===== src/rtl/sdp_fifo_pkg.sv =====
// Shared constants for the RAM-backed stream FIFO: RAM read latency and skid geometry.
// No logic, no latency, no backpressure of its own.
// Consumers size their read-tag pipe and skid counters from these values.
package sdp_fifo_pkg;
    localparam int READ_LATENCY = 2;
    localparam int SKID_DEPTH   = 4;
    localparam int SKID_PTR_W   = $clog2(SKID_DEPTH);
    localparam int SKID_CNT_W   = SKID_PTR_W + 1;
endpackage


===== src/rtl/fifo_skid_buffer.sv =====
// Small circular buffer that catches RAM read data so the head word is always registered.
// Write lands on the clock edge, head is visible the next cycle; pop and write may coincide.
// No backpressure on write: the producer reserves space before issuing a read.
module fifo_skid_buffer
    import sdp_fifo_pkg::*;
#(
    parameter int DATA_WIDTH = 14
) (
    input  logic                  clk,
    input  logic                  rst_n,
    input  logic                  wr_en,
    input  logic [DATA_WIDTH-1:0] wr_data,
    input  logic                  pop,
    output logic                  rd_valid,
    output logic [DATA_WIDTH-1:0] rd_data,
    output logic [SKID_CNT_W-1:0] count
);
    logic [DATA_WIDTH-1:0] mem [SKID_DEPTH];
    logic [SKID_PTR_W-1:0] wr_idx;
    logic [SKID_PTR_W-1:0] rd_idx;
    logic                  pop_eff;

    assign rd_valid = (count != '0);
    assign pop_eff  = pop & rd_valid;
    assign rd_data  = mem[rd_idx];

    always_ff @(posedge clk or negedge rst_n) begin
        if (!rst_n) begin
            wr_idx <= '0;
            rd_idx <= '0;
            count  <= '0;
            for (int i = 0; i < SKID_DEPTH; i++) begin
                mem[i] <= '0;
            end
        end else begin
            if (wr_en) begin
                mem[wr_idx] <= wr_data;
                wr_idx      <= wr_idx + 1'b1;
            end
            if (pop_eff) begin
                rd_idx <= rd_idx + 1'b1;
            end
            if (wr_en && !pop_eff) begin
                count <= count + 1'b1;
            end else if (!wr_en && pop_eff) begin
                count <= count - 1'b1;
            end
        end
    end
endmodule


===== src/rtl/sdp_ram_fifo_ctrl.sv =====
// Valid/ready FIFO controller around a 2-port RAM (port A write, port B read, 2-cycle read).
// Latency: push into empty FIFO shows out_valid 4 cycles later; 1 word/cycle sustained.
// Backpressure: in_ready drops when the RAM is full; optional fill_level via SDP_FIFO_FILL_LEVEL_EN.
module sdp_ram_fifo_ctrl
    import sdp_fifo_pkg::*;
#(
    parameter int DATA_WIDTH = 14,
    parameter int ADDR_WIDTH = 6
) (
    input  logic                  clk,
    input  logic                  rst_n,
    input  logic                  in_valid,
    output logic                  in_ready,
    input  logic [DATA_WIDTH-1:0] in_data,
    output logic                  out_valid,
    input  logic                  out_ready,
    output logic [DATA_WIDTH-1:0] out_data,
    output logic [ADDR_WIDTH-1:0] ram_addr_a,
    output logic [DATA_WIDTH-1:0] ram_data_in_a,
    output logic                  ram_write_en_a,
    output logic [ADDR_WIDTH-1:0] ram_addr_b,
    output logic [DATA_WIDTH-1:0] ram_data_in_b,
    output logic                  ram_write_en_b,
    input  logic [DATA_WIDTH-1:0] ram_data_out_b
`ifdef SDP_FIFO_FILL_LEVEL_EN
    ,
    output logic [ADDR_WIDTH+1:0] fill_level
`endif
);
    logic [ADDR_WIDTH-1:0]   wr_ptr;
    logic [ADDR_WIDTH-1:0]   rd_ptr;
    logic [ADDR_WIDTH:0]     ram_count;
    logic [READ_LATENCY-1:0] tag;
    logic                    accept_en;
    logic [SKID_CNT_W-1:0]   inflight;
    logic [SKID_CNT_W-1:0]   skid_count;
    logic                    push;
    logic                    issue;

    // ram_count never exceeds DEPTH, so its MSB alone flags "full"
    assign in_ready = accept_en & ~ram_count[ADDR_WIDTH];
    assign push     = in_valid & in_ready;
    assign inflight = SKID_CNT_W'($countones(tag));
    // skid space is reserved for every read in flight, so captures can never overflow
    assign issue    = (ram_count != '0) &&
                      ((inflight + skid_count) < SKID_CNT_W'(SKID_DEPTH));

    assign ram_write_en_a = push;
    assign ram_addr_a     = wr_ptr;
    assign ram_data_in_a  = in_data;
    assign ram_addr_b     = rd_ptr;
    assign ram_data_in_b  = '0;
    assign ram_write_en_b = 1'b0;

    always_ff @(posedge clk or negedge rst_n) begin
        if (!rst_n) begin
            wr_ptr    <= '0;
            rd_ptr    <= '0;
            ram_count <= '0;
            tag       <= '0;
            accept_en <= 1'b0;
        end else begin
            accept_en <= 1'b1;
            tag       <= {tag[READ_LATENCY-2:0], issue};
            if (push) begin
                wr_ptr <= wr_ptr + 1'b1;
            end
            if (issue) begin
                rd_ptr <= rd_ptr + 1'b1;
            end
            if (push && !issue) begin
                ram_count <= ram_count + 1'b1;
            end else if (!push && issue) begin
                ram_count <= ram_count - 1'b1;
            end
        end
    end

    fifo_skid_buffer #(
        .DATA_WIDTH(DATA_WIDTH)
    ) u_skid (
        .clk     (clk),
        .rst_n   (rst_n),
        .wr_en   (tag[READ_LATENCY-1]),
        .wr_data (ram_data_out_b),
        .pop     (out_ready),
        .rd_valid(out_valid),
        .rd_data (out_data),
        .count   (skid_count)
    );

`ifdef SDP_FIFO_FILL_LEVEL_EN
    localparam int FILL_W = ADDR_WIDTH + 2;
    assign fill_level = FILL_W'(ram_count) + FILL_W'(inflight) + FILL_W'(skid_count);
`else
    // occupancy is not exported in this build
`endif
endmodule


===== config.mk =====
export PLATFORM = ihp-sg13g2
export DESIGN_NAME = sdp_ram_fifo_ctrl
export DESIGN_NICKNAME = d
export VERILOG_FILES = /design/src/rtl/sdp_fifo_pkg.sv /design/src/rtl/fifo_skid_buffer.sv /design/src/rtl/sdp_ram_fifo_ctrl.sv
export SDC_FILE = /design/constraint.sdc
export NUM_CORES = 1
export LEC_CHECK = 0
export BUFFER_PORTS_ARGS = -buffer_cell sg13g2_buf_2
export CAP_MARGIN = 20
export CORE_UTILIZATION = 50
export DETAILED_ROUTE_END_ITERATION = 6
export PLACE_DENSITY_LB_ADDON = 0.2
export SETUP_SLACK_MARGIN = 0.5
export SLEW_MARGIN = 20
export SYNTH_ARGS = -nofsm -noshare
export SYNTH_HDL_FRONTEND = slang
export SYNTH_HIERARCHICAL = 1
export SYNTH_SLANG_ARGS = --single-unit

===== constraint.sdc =====
create_clock -name clk -period 1.3 [get_ports clk]
set_clock_uncertainty 0.2 [all_clocks]
set_input_delay 0.065 -clock clk [delete_from_list [all_inputs] [get_ports clk]]
set_output_delay 0.065 -clock clk [all_outputs]
set_load 0.05 [all_outputs]

==> results of run 1 <==
[stage by stage]
stage               cell area (sq um)  setup WS, ps  instances  util, %  setup TNS, ps
finish                          10100          1.58        477     71.9              0
global route                    10100         -45.3        477     71.9           -854
CTS                              9780         -5.01        454     69.6          -9.31
detailed placement               7760         -16.7        360     55.2          -30.3
global placement                 7760          31.5        360     55.2              0
floorplan                        7480         -4.85        311        -          -4.85
[cells in the final DEF, fill, tap and decap left out, drive strengths merged, types with 11 or more instances in the layout]
cell type,count
buf,158
dfrbpq,85
dlygate4sd2,14
dlygate4sd3,24
inv,18
mux2,60
mux4,14
nand2,11
tielo,15
xnor2,19
[routing by layer]
layer | wire length, microns | global-route usage [%]
Metal3 | 5170 | 10.8
Metal4 | 197 | 0
Metal2 | 7570 | 19.3
Metal5 | 0 | 0
[final cells by class]
class,instances,area [sq um],share of cell area [%]
Clock buffer,21,421,4.17
Timing Repair Buffer,175,2570,25.5
Tie cell,16,116,1.15
Clock inverter,11,59.9,0.593
Multi-Input combinational cell,162,2680,26.5
Sequential cell,85,4200,41.6
Inverter,7,56.2,0.557
[what timing repair did]
action,CTS,global route
hold buffers,36,2
endpoints found under the setup margin,112,134
hold endpoints to repair,97,15
setup buffers,26,21
pin swaps,11,16
gates resized for setup,125,34
[sequential cells by signal, summed over array words and instances (netlist names)]
register,count
ram_addr_b,6
ram_count,7
u_skid/wr_idx,2
u_skid/rd_idx,2
tag,2
ram_addr_a,6
u_skid/mem,56
u_skid/count,3
accept_en,1
[logic make-up (layout without fill, tap and decap cells)]
family | count (synthesis) | after routing | share of synthesized area, %
AO/OA/AOI/OAI | 12 | 12 | 1.80
XOR/XNOR | 24 | 24 | 4.80
buffers and inverters | 48 | 214 | 6.22
flip-flops | 85 | 85 | 57.4
multiplexers | 74 | 74 | 22.4
other | 2 | 16 | 0.200
AND/OR/NAND/NOR | 52 | 52 | 7.17
[worst max path at each step]
stage / to / from
2_1_floorplan: ram_addr_b[5]$_DFFE_PN0P_ / tag[1]$_DFF_PN0_
3_3_place_gp: ram_addr_b[3]$_DFFE_PN0P_ / tag[0]$_DFF_PN0_
3_5_place_dp: ram_addr_b[3]$_DFFE_PN0P_ / tag[0]$_DFF_PN0_
4_1_cts: out_data[1] / u_skid/rd_idx[0]$_DFFE_PN0P_
5_1_grt: ram_count[2]$_DFFE_PN0P_ / tag[0]$_DFF_PN0_
6_report: ram_count[5]$_DFFE_PN0P_ / tag[0]$_DFF_PN0_
[power groups by stage]
stage                     registers, W  logic (W)  clock network, W
after floorplan                0.00610    0.00350                 0
after global placement         0.00594    0.00447                 0
after detailed placement       0.00597    0.00451                 0
after CTS                      0.00600    0.00608           0.00171
after global routing           0.00611    0.00679           0.00182
final                          0.00600    0.00645           0.00168
[critical path, delay by kind of cell, from the launching register on]
kind                   cells  cell delay (ps)
flip-flops                 1              190
buffers and inverters      1              130
XOR/XNOR                   1              120
AND/OR/NAND/NOR            1              120
AO/OA/AOI/OAI              3              420
==> results summary, run 1 <==
The antenna diode count is 0. The number of register bits inferred by synthesis is 85. The cell type of the slowest stage on the worst timing path is dfrbpq_2.

After technology mapping, the gate count stands at 297. The routability-driven placement congestion ratio came out at 0.526. Counting instances, the worst hold path has a depth of 7.

The cell count of the worst reg-to-reg path is 6. Port buffering added 46 buffers. The largest single stage delay on the critical path is 190 ps. After detailed routing, the average wire length per cell comes to ~27 microns. STA classifies the critical path endpoint as a register.

The transition time at the pin with the least slew margin is 234 ps. The floorplan has 31 rows. In this design, the critical path's most frequently occurring cell is o21ai_1.

The die outline height is about 160 microns. The net total in the final layout is 496. In this run the static leakage power is about 350 nW. The total global routing track utilization came out at under 10%. The max-fanout violation count came out at 1. Max-cap violations in this run came to 0. Summing the sequential cell areas from Yosys gives 57.4% of the chip area. By startpoint and endpoint, the worst setup path is classified as reg -> reg. The first global-routing pass estimated 19.7 mm of wire. The remaining number of nets flagged by the antenna check after routing came out at 0. The mapped netlist covers 0.00726 sq mm. The endpoint of the most critical register-to-register path is ram_count[5]$_DFFE_PN0P_.

The most frequent cell after synthesis is dfrbpq_1. The top-area cell type share of the netlist area is 57.4%. The layout has around 570 filler cells.

The data required time of the critical path came out at ~1300 ps. The number of buffers created by CTS is 17. The internal power contribution is 0.0102 W. In this run, the clock network consumes 11.9% of the power. The maximum clock insertion buffer count is 2. The power per cell area came out at 1400 mW/mm^2.

Entering global routing, the biggest net connects 17 pins. The tap cell instance count is 0. The worst-case hold slack is -5.01 ps.

The number of placed I/O pins is 90. The max-slew violation count came out at 0. The startpoint identified for the worst hold timing path is in_valid.

The minimum clock period after layout came out at 1300 ps. In the synthesized netlist, the cells that appear most often are 85 x dfrbpq_1, 56 x mux2_1, 30 x buf_1, 19 x xnor2_1, 14 x mux4_1. Detailed placement ended at an HPWL of 8.22 mm. The top achievable clock speed is about 770 MHz. The checks that failed: hold timing, fanout limit. The net switching fraction of the power came out at 28.0%. The most area-hungry cell type in the Yosys netlist is dfrbpq_1.

Clock-pin slew was measured on the worst setup and hold paths at 40 ps. The part of the cycle the worst path needs came out at 99.9%. Each instance of the synthesized netlist takes up on average 24.4 sq um.

For this block, the initial DRC count from the detailed router was 102. The reg2reg setup slack came out at 2 ps. The clock latency on the worst-skew pair came out at 340 ps. The initial antenna violation count is 0. The largest driver fanout on the critical path is 4.

The post-detailed-route via-to-cell ratio is roughly 5.6. The first detailed-routing pass took 4 iterations. The number of global-route vias before repair is 2895. The total setup violations reported at the end of the flow is 0.

The die boundary width came out at 155 microns. The cell sitting at the root of the clock tree is a buf_4. For this run, the leading register cell type out of synthesis is dfrbpq_1. The overall routed net length is 12.9 mm. The proportion of power drawn by combinational gates is approximately 46%.

The path with the worst hold slack has its endpoint at ram_addr_a[1]$_DFFE_PN0P_. Measured against its own limit, the worst slew margin works out to 90.7%. Of the total power, registers draw 42.5%.

The path class of the tightest hold or removal check is in -> reg. The H-tree depth is 4. The die covers roughly 0.024 sq mm. The initial utilization of the core area, before any placement, comes to approximately half.

The share of final-layout standard cells stronger than drive strength 1 is 33.1%. The netlist uses 37 different library cells. TritonCTS built the clock tree.

The via count is 2680. In this run the critical register-to-register path is launched from tag[0]$_DFF_PN0_. The number of clock sinks came out at 85. The net switching power is 0.00396 W. STA puts the critical path data arrival time at about 1300 ps. The relative area change from synthesis to final layout came out at 39.2%. The number of warning messages in the yosys log is 4. The maximum ir drop on the vdd rail came out at between 40000 and 50000 uV.

The signal on the critical path passes through or2_1 -> a221oi_1 -> buf_2 -> o21ai_1 -> o21ai_1 -> xnor2_1. The final hold violation count is 2. Setup repair after global routing could not meet its margin everywhere. The number of remaining DRC errors is 0. After floorplanning, the core was sized to cover between 0.01 and 0.015 sq mm. The run finished, with violations left.

The sum of overflow across all layers after global routing came out at 0. In the post-synthesis netlist, the biggest area contributors are dfrbpq_1 57%, mux2_1 14%, mux4_1 7.3%. The kind of start point of the critical path is a register. The overall power after layout came out at 0.0141 W.
No activity file was read; power rests on OpenSTA's default activity.
==> inputs of run 2 (changes only) <==
- CORE_UTILIZATION: 50 -> 55
- clock period: 1.3 -> 1.2 ns (I/O delays scaled with it)
==> run 2 against run 1 <==
  * The flow finishes with violations (hold timing, fanout limit, setup timing)
  * Utilization increased by 4.8 points
  * Via count about the same
  * First-iteration DRC count increased by 46%
  * Cell count decreased by 0.63%
  * Wire length about the same
  * Clock power increased by 8%
  * Count of clock-buffer cells in the layout unchanged
  * Highest routed layer unchanged
==> results summary, run 2 (synthesis gave the netlist of run 1 again) <==
The flow ran to the end, but the final reports show violations. The final reports fail on hold timing, fanout limit, setup timing. The number of placed I/O pins is 90 (unchanged). The final hold violation count came out at 14 (+12). The final non-filler cell total came out at 474 (-0.63%).

The tree is rooted in a buf_4. The largest net degree at the start of global routing was 17 (unchanged). The register containing the most flip-flops in the final layout is u_skid/mem. The tap cell instance count was 0 (unchanged). The startpoint identified for the worst register-to-register timing path is tag[0]$_DFF_PN0_.

The largest driver fanout on the critical path came out at 5 (+1). The data required time of the critical path came out at 1220 ps (-80 ps). The share of final-layout standard cells stronger than drive strength 1 came out at 35.2% (+2.1 points).

The least setup slack across all paths after layout is -147 ps (-149 ps). The arrival time of data at the critical path endpoint was 1360 ps (+60 ps). The antenna diode count is 0 (unchanged). Leaving out fill and tap cells, the most frequent cells in the layout are 65 x dfrbpq_1, 56 x mux2_1, 48 x buf_1. The number of flip-flops under the largest register name is 56 (unchanged). The end-of-flow core utilization came to 76.7% (+4.8 points). The die boundary width is 150 microns (-3.6%). The number of global-route vias before repair came out at 2956 (+2.1%). The remaining max-slew budget at the tightest pin came out at 89.6% (-1.1 points). The relative area change from synthesis to final layout is 36.8%. The maximum clock insertion buffer count is 2 (unchanged).

The transition time at the pin with the least slew margin is 261 ps (+27.8 ps). The most critical setup path has its startpoint at tag[0]$_DFF_PN0_. The most common cell after layout, fill and taps aside is dfrbpq_1. The accumulated negative setup slack is -2380 ps (-2380 ps). The overall power after layout is 0.0149 W (+5.6%).

The minimum clock period after layout came out at 1350 ps (+48.6 ps). The total non-filler cell area in the finished layout is 0.00993 sq mm (-1.7%). The total die area was 0.0225 sq mm (-7.1%). STA classifies the critical path startpoint as a register. The number of DRC markers in iteration 0 came out at 149 (+46%).

The die outline height is 150 microns (-3.6%). The number of input and output port buffers inserted came out at 46 (unchanged). The max-slew violation count is 0 (unchanged). STA classifies the critical path endpoint as a register. The placed wire-length estimate after detailed placement is 8.32 mm (+1.2%).

The clock latency on the worst-skew pair came to 340 ps (about the same). The max-fanout violation count is 1 (unchanged). The clock-pin slew reported for the worst setup and hold paths after clock tree synthesis is 40 ps (about the same). The total core area came out at 0.0130 sq mm (-7.9%). The number of clock sinks came out at 85 (unchanged). The first-pass GRT wire length came out at 20.1 mm (+2.2%). Setup repair after global routing could not meet its margin everywhere.

The top achievable clock speed came out at 742 MHz (-3.6%). The post-detailed-route via-to-cell ratio is 5.65 (+0.60%). The routed length per instance was 27.3 microns (+0.67%).

The initial antenna violation count is 0 (unchanged). The total global routing track utilization is 8.08% (+0.81 points). The total setup violations reported at the end of the flow came out at 31 (+31).

The sum of overflow across all layers after global routing is 0 (unchanged). The overall routed net length is 12.9 mm (about the same). The H-tree depth was 4 (unchanged). The net total in the final layout is 493 (-0.60%). The part of the cycle the worst path needs came out at 112% (+12 points). The number of core rows was 30 (-3.2%). The power per cell area was 1500 mW/mm^2 (+7.4%). In this run the worst hold path is classified as in -> reg. The number of remaining DRC errors is 0 (unchanged).

The post-placement cell area was 0.00793 sq mm (+2.2%). The routability-driven placement congestion ratio is 0.508 (-3.5%). The static leakage is 291 nW (-18%).

TritonCTS built the clock tree. The largest registers in the layout are u_skid/mem: 56 flops, ram_count: 7 flops. The startpoint identified for the worst hold timing path is out_ready. The iteration count of the initial detailed-routing pass came out at 4 (unchanged).

The worst-case hold slack is -232 ps (-227 ps). The critical path is of the reg -> reg type. The remaining number of nets flagged by the antenna check after routing came out at 0 (unchanged).

The final-layout fill cell count came out at 478 (-16%). The maximum ir drop on the vdd rail is 27300 uV (-36%). The initial core utilization came out at 56.0% (+4.4 points). The via count is 2679 (-0.037%).

The number of placed instances with taps included is 375 (+4.2%). The number of buffers created by CTS came out at 17 (unchanged). The max capacitance violation total is 0 (unchanged).
-- run 2: area by class of cell --
class	instances	area [sq um]	share of cell area, %
Clock buffer	21	421	4.24
Clock inverter	11	59.9	0.603
Inverter	7	58.1	0.585
Multi-Input combinational cell	162	2690	27.1
Sequential cell	85	4200	42.3
Tie cell	16	116	1.17
Timing Repair Buffer	172	2380	24.0
-- run 2: routing by layer --
metal	wire length, microns	up-vias	GRT usage (%)	share of wire, %
Metal5	0	-	0	0
Metal4	73	0	0.0618	0.56
Metal3	5380	20	12.5	42
Metal2	7490	1229	20.7	58
Metal1	-	1430	-	-
-- run 2: path summary, 6_finish.rpt --
| check | to | slack [ps] | cells after the start |
|---|---|---|---|
| worst max register to register | ram_addr_b[3]$_DFFE_PN0P_ | -150 | 7 |
| worst min-delay path | u_skid/rd_idx[0]$_DFFE_PN0P_ | -230 | 3 |
| max in group asynchronous | u_skid/count[2]$_DFFE_PN0P_ | 160 | 6 |
| min in group asynchronous | ram_count[4]$_DFFE_PN0P_ | -20 | 3 |
| worst max-delay path | ram_addr_b[3]$_DFFE_PN0P_ | -150 | 7 |
| worst min register to register | tag[1]$_DFF_PN0_ | 110 | 1 |
-- run 2: per-stage QoR --
stage | hold WS [ps] | setup WS, ps
after CTS | -249 | -100
after global routing | -241 | -198
after global placement | -79.8 | -74.0
after floorplan | -43.0 | -105
final | -232 | -147
after detailed placement | -79.8 | -131
-- run 2: where the power goes --
group	switching, W	internal, W
Combinational	0.00288	0.00374
Sequential	0.000612	0.00587
Clock	0.000747	0.00107
-- run 2: critical path, cell delays in order (launching register included) --
cell,delay (ps)
dfrbpq_2,200
or2_1,90
a221oi_1,80
buf_2,110
nor3_2,180
buf_2,150
nand3_1,110
xnor2_1,120
-- run 2: repair_timing --
action | 4_1_cts | 5_1_grt
gates resized for setup | 108 | 36
setup endpoints to repair | 112 | 208
setup buffers | 24 | 13
pin swaps | 18 | 11
endpoints found under the hold margin | 101 | 14
hold buffers | 29 | 1
gates cloned | 0 | 0
==> inputs of run 3 (changes only) <==
- CELL_PAD_IN_SITES_DETAIL_PLACEMENT: default -> 1
- CELL_PAD_IN_SITES_GLOBAL_PLACEMENT: default -> 1
- CORE_UTILIZATION: 55 -> 46
==> run 3 against run 2 <==
  * The flow still finishes with violations (hold timing, fanout limit, setup timing)
  * Sequential share of layout area down 0.54 points
  * Utilization down 10 points
  * Critical path depth unchanged
  * Critical path type unchanged
  * Critical endpoint is now ram_count[5]$_DFFE_PN0P_
==> results summary, run 3 (synthesis gave the netlist of run 1 again) <==
The run finished, with violations left. The checks that failed: hold timing, fanout limit, setup timing. The number of placed I/O pins came out at 90 (unchanged). The antenna diode count was 0 (unchanged). The critical path's largest stage delay was 210 ps (about the same). The maximum ir drop on the vdd rail was 21200 uV (-22%). The category of cells accounting for the largest share of critical-path delay is compound AO/OA/AOI/OAI gates. The net switching fraction of the power was 28.8% (+0.45 points). The number of DRC markers in iteration 0 came out at 122 (-18%).

The number of global-route vias before repair is 3104 (+5.0%). The number of remaining DRC errors is 0 (unchanged). Setup repair after global routing could not meet its margin everywhere. The number of buffers created by CTS came out at 17 (unchanged). The die outline height is 161 microns (+7.2%). The worst-case hold slack is -214 ps (+17.9 ps).

The remaining number of nets flagged by the antenna check after routing is 0 (unchanged). The kind of start point of the critical path is a register. The post-detailed-route via-to-cell ratio was 5.82 (+3.0%). The number of core rows is 32 (+6.7%).

The initial core utilization is 47.9% (-8.1 points). From synthesis to final layout, the design area changed by 38.3%. The largest net degree at the start of global routing is 17 (unchanged). The instance count along the most critical hold path is 3 (unchanged). The register containing the most flip-flops in the final layout is u_skid/mem. The net switching power was 0.00439 W (+3.7%). The sum of overflow across all layers after global routing came out at 0 (unchanged). The max-slew violation count is 0 (unchanged). The remaining max-slew budget at the tightest pin is 90.0% (+0.45 points). Leaving out fill and tap cells, the most frequent cell in the layout is dfrbpq_1. TritonCTS built the clock tree. The Metal4 layer wire length in the routed design is 48 microns (-34%). The first-pass GRT wire length came out at 22.2 mm (+10%). The tap cell instance count was 0 (unchanged). The via count came out at 2778 (+3.7%).

The die boundary width is 161 microns (+7.2%). The transition time at the pin with the least slew margin came out at 250 ps (-11.3 ps). The proportion of power drawn by combinational gates is 45.4% (+1.1 points). The end-of-flow core utilization came out at 66.3% (-10 points). The routed length per instance came out at 31.0 microns (+14%).

The routability-driven placement congestion ratio is 0.492 (-3.1%). The overall routed net length came out at 14.8 mm (+14%). Traced cell by cell, the critical path runs through or2_1 -> a221oi_1 -> buf_2 -> o21ai_1 -> buf_4 -> o21ai_1 -> xnor2_1. The static leakage came out at 374 nW (+28%). The top cell types in the final layout, fill and taps aside, are 69 x dfrbpq_1, 56 x mux2_1, 49 x buf_8. The cell count of the worst reg-to-reg path came to 7 (unchanged). The clock latency on the worst-skew pair came out at 330 ps (about the same). The placed wire-length estimate after detailed placement is 9.25 mm (+11%). The critical path depth was 7 (unchanged).

The number of clock sinks is 85 (unchanged). The H-tree depth was 4 (unchanged). The minimum clock period after layout came out at 1430 ps (+87.7 ps).

The post-placement setup slack is -229 ps (-98.3 ps). The iteration count of the initial detailed-routing pass is 4 (unchanged). The net total in the final layout is 496 (+0.61%). The internal power contribution came out at 0.0108 W (+1.4%). The power per cell area came out at 1520 mW/mm^2 (+0.94%). The maximum clock insertion buffer count came out at 2 (unchanged). The max capacitance violation total came out at 0 (unchanged).

The cell type of the slowest stage on the worst timing path is dfrbpq_2. The sequential group share of total power came out at 42.5% (-1.0 points). The Metal3 wirelength from detailed routing is 5.75 mm (+6.9%). The largest driver fanout on the critical path came out at 4 (-1). The largest registers in the layout are u_skid/mem: 56 flops, ram_count: 7 flops.

The clock-pin slew reported for the worst setup and hold paths after clock tree synthesis came out at 40 ps (about the same). The max-fanout violation count came out at 1 (unchanged). The clock root buffer is buf_4. The least setup slack across all paths after layout came to -235 ps (-87.7 ps). The total core area came out at 0.0152 sq mm (+17%). The cell that appears most often on the critical path is o21ai_1. The total global routing track utilization is 7.61% (-0.47 points). The total die area came out at 0.0258 sq mm (+15%). The data required time of the critical path is 1200 ps (-20 ps).

The arrival time of data at the critical path endpoint was 1440 ps (+80 ps). The overall power after layout was 0.0152 W (+2.1%). The number of hold buffers added after CTS is 28 (-3.4%).

The initial antenna violation count came out at 0 (unchanged). The number of input and output port buffers inserted came to 46 (unchanged). The worst min-delay path class is in -> reg. The number of buffers and inverters on the critical path came out at 2 (unchanged). The clock network fraction of total power came out at 12.1% (about the same).

The critical path in this run is classified as reg -> reg. The total setup violations reported at the end of the flow came out at 72 (+130%). STA classifies the critical path endpoint as a register.

The number of flip-flops under the largest register name was 56 (unchanged). The final hold violation count is 23 (+9). The top achievable clock speed is 697 MHz (-6.1%).

The total routed wire length on the Metal2 layer is 9.01 mm (+20%). The part of the cycle the worst path needs is 120% (+7.3 points). The share of final-layout standard cells stronger than drive strength 1 came out at 34.4% (-0.85 points).
-- run 3: changes by cell type in the layout (fill, tap and decap cells not counted), sizes merged --
cell,delta
buf,+4
dlygate4sd3,-1
-- run 3: tightest hold or removal path, stage by stage --
cell and delay, ps:
buf_2 100, nand2_2 60, xnor2_1 60
-- run 3: layout make-up --
class / instances / area (sq um)
Fill cell: 811 / 5110
Sequential cell: 85 / 4190
Multi-Input combinational cell: 162 / 2680
Timing Repair Buffer: 175 / 2520
Clock buffer: 21 / 421
Tie cell: 16 / 116
Clock inverter: 11 / 59.9
Inverter: 7 / 56.2
-- run 3: timing repair --
| item | CTS | global route |
|---|---|---|
| gates cloned | 0 | 0 |
| gates resized for setup | 93 | 56 |
| endpoints found under the hold margin | 101 | 22 |
| endpoints found under the setup margin | 112 | 126 |
| pin swaps | 15 | 17 |
| setup buffers | 26 | 18 |
-- run 3: through the flow --
stage          std cells  area (sq um)  TNS, ps
6_report             477         10000    -3760
5_1_grt              477         10000    -8940
4_1_cts              459          9620    -2340
3_5_place_dp         373          7910    -2010
3_3_place_gp         373          7910     -967
2_1_floorplan        311          7480     -516
-- run 3: worst paths after layout --
kind	startpoint	end	slack [ps]
min in group asynchronous	rst_n	ram_count[0]$_DFFE_PN0P_	-90
setup reg to reg	tag[1]$_DFF_PN0_	ram_count[5]$_DFFE_PN0P_	-230
setup / recovery	tag[1]$_DFF_PN0_	ram_count[5]$_DFFE_PN0P_	-230
max in group asynchronous	rst_n	u_skid/mem[17]$_DFFE_PN0P_	640
hold / removal	out_ready	u_skid/rd_idx[0]$_DFFE_PN0P_	-210
hold reg to reg	tag[0]$_DFF_PN0_	tag[1]$_DFF_PN0_	40
-- run 3: layer usage --
layer   global-route usage (%)  share of wire [%]
Metal2                    20.7                 61
Metal3                    10.9                 39
Metal4                       0               0.32
Metal5                       0                  0
-- run 3: power groups by stage --
stage	Combinational (W)	Sequential, W	Clock (W)
6_report	0.00692	0.00646	0.00185
5_1_grt	0.00732	0.00659	0.00199
2_1_floorplan	0.00379	0.00661	0
4_1_cts	0.00630	0.00645	0.00186
3_3_place_gp	0.00500	0.00639	0
3_5_place_dp	0.00510	0.00644	0
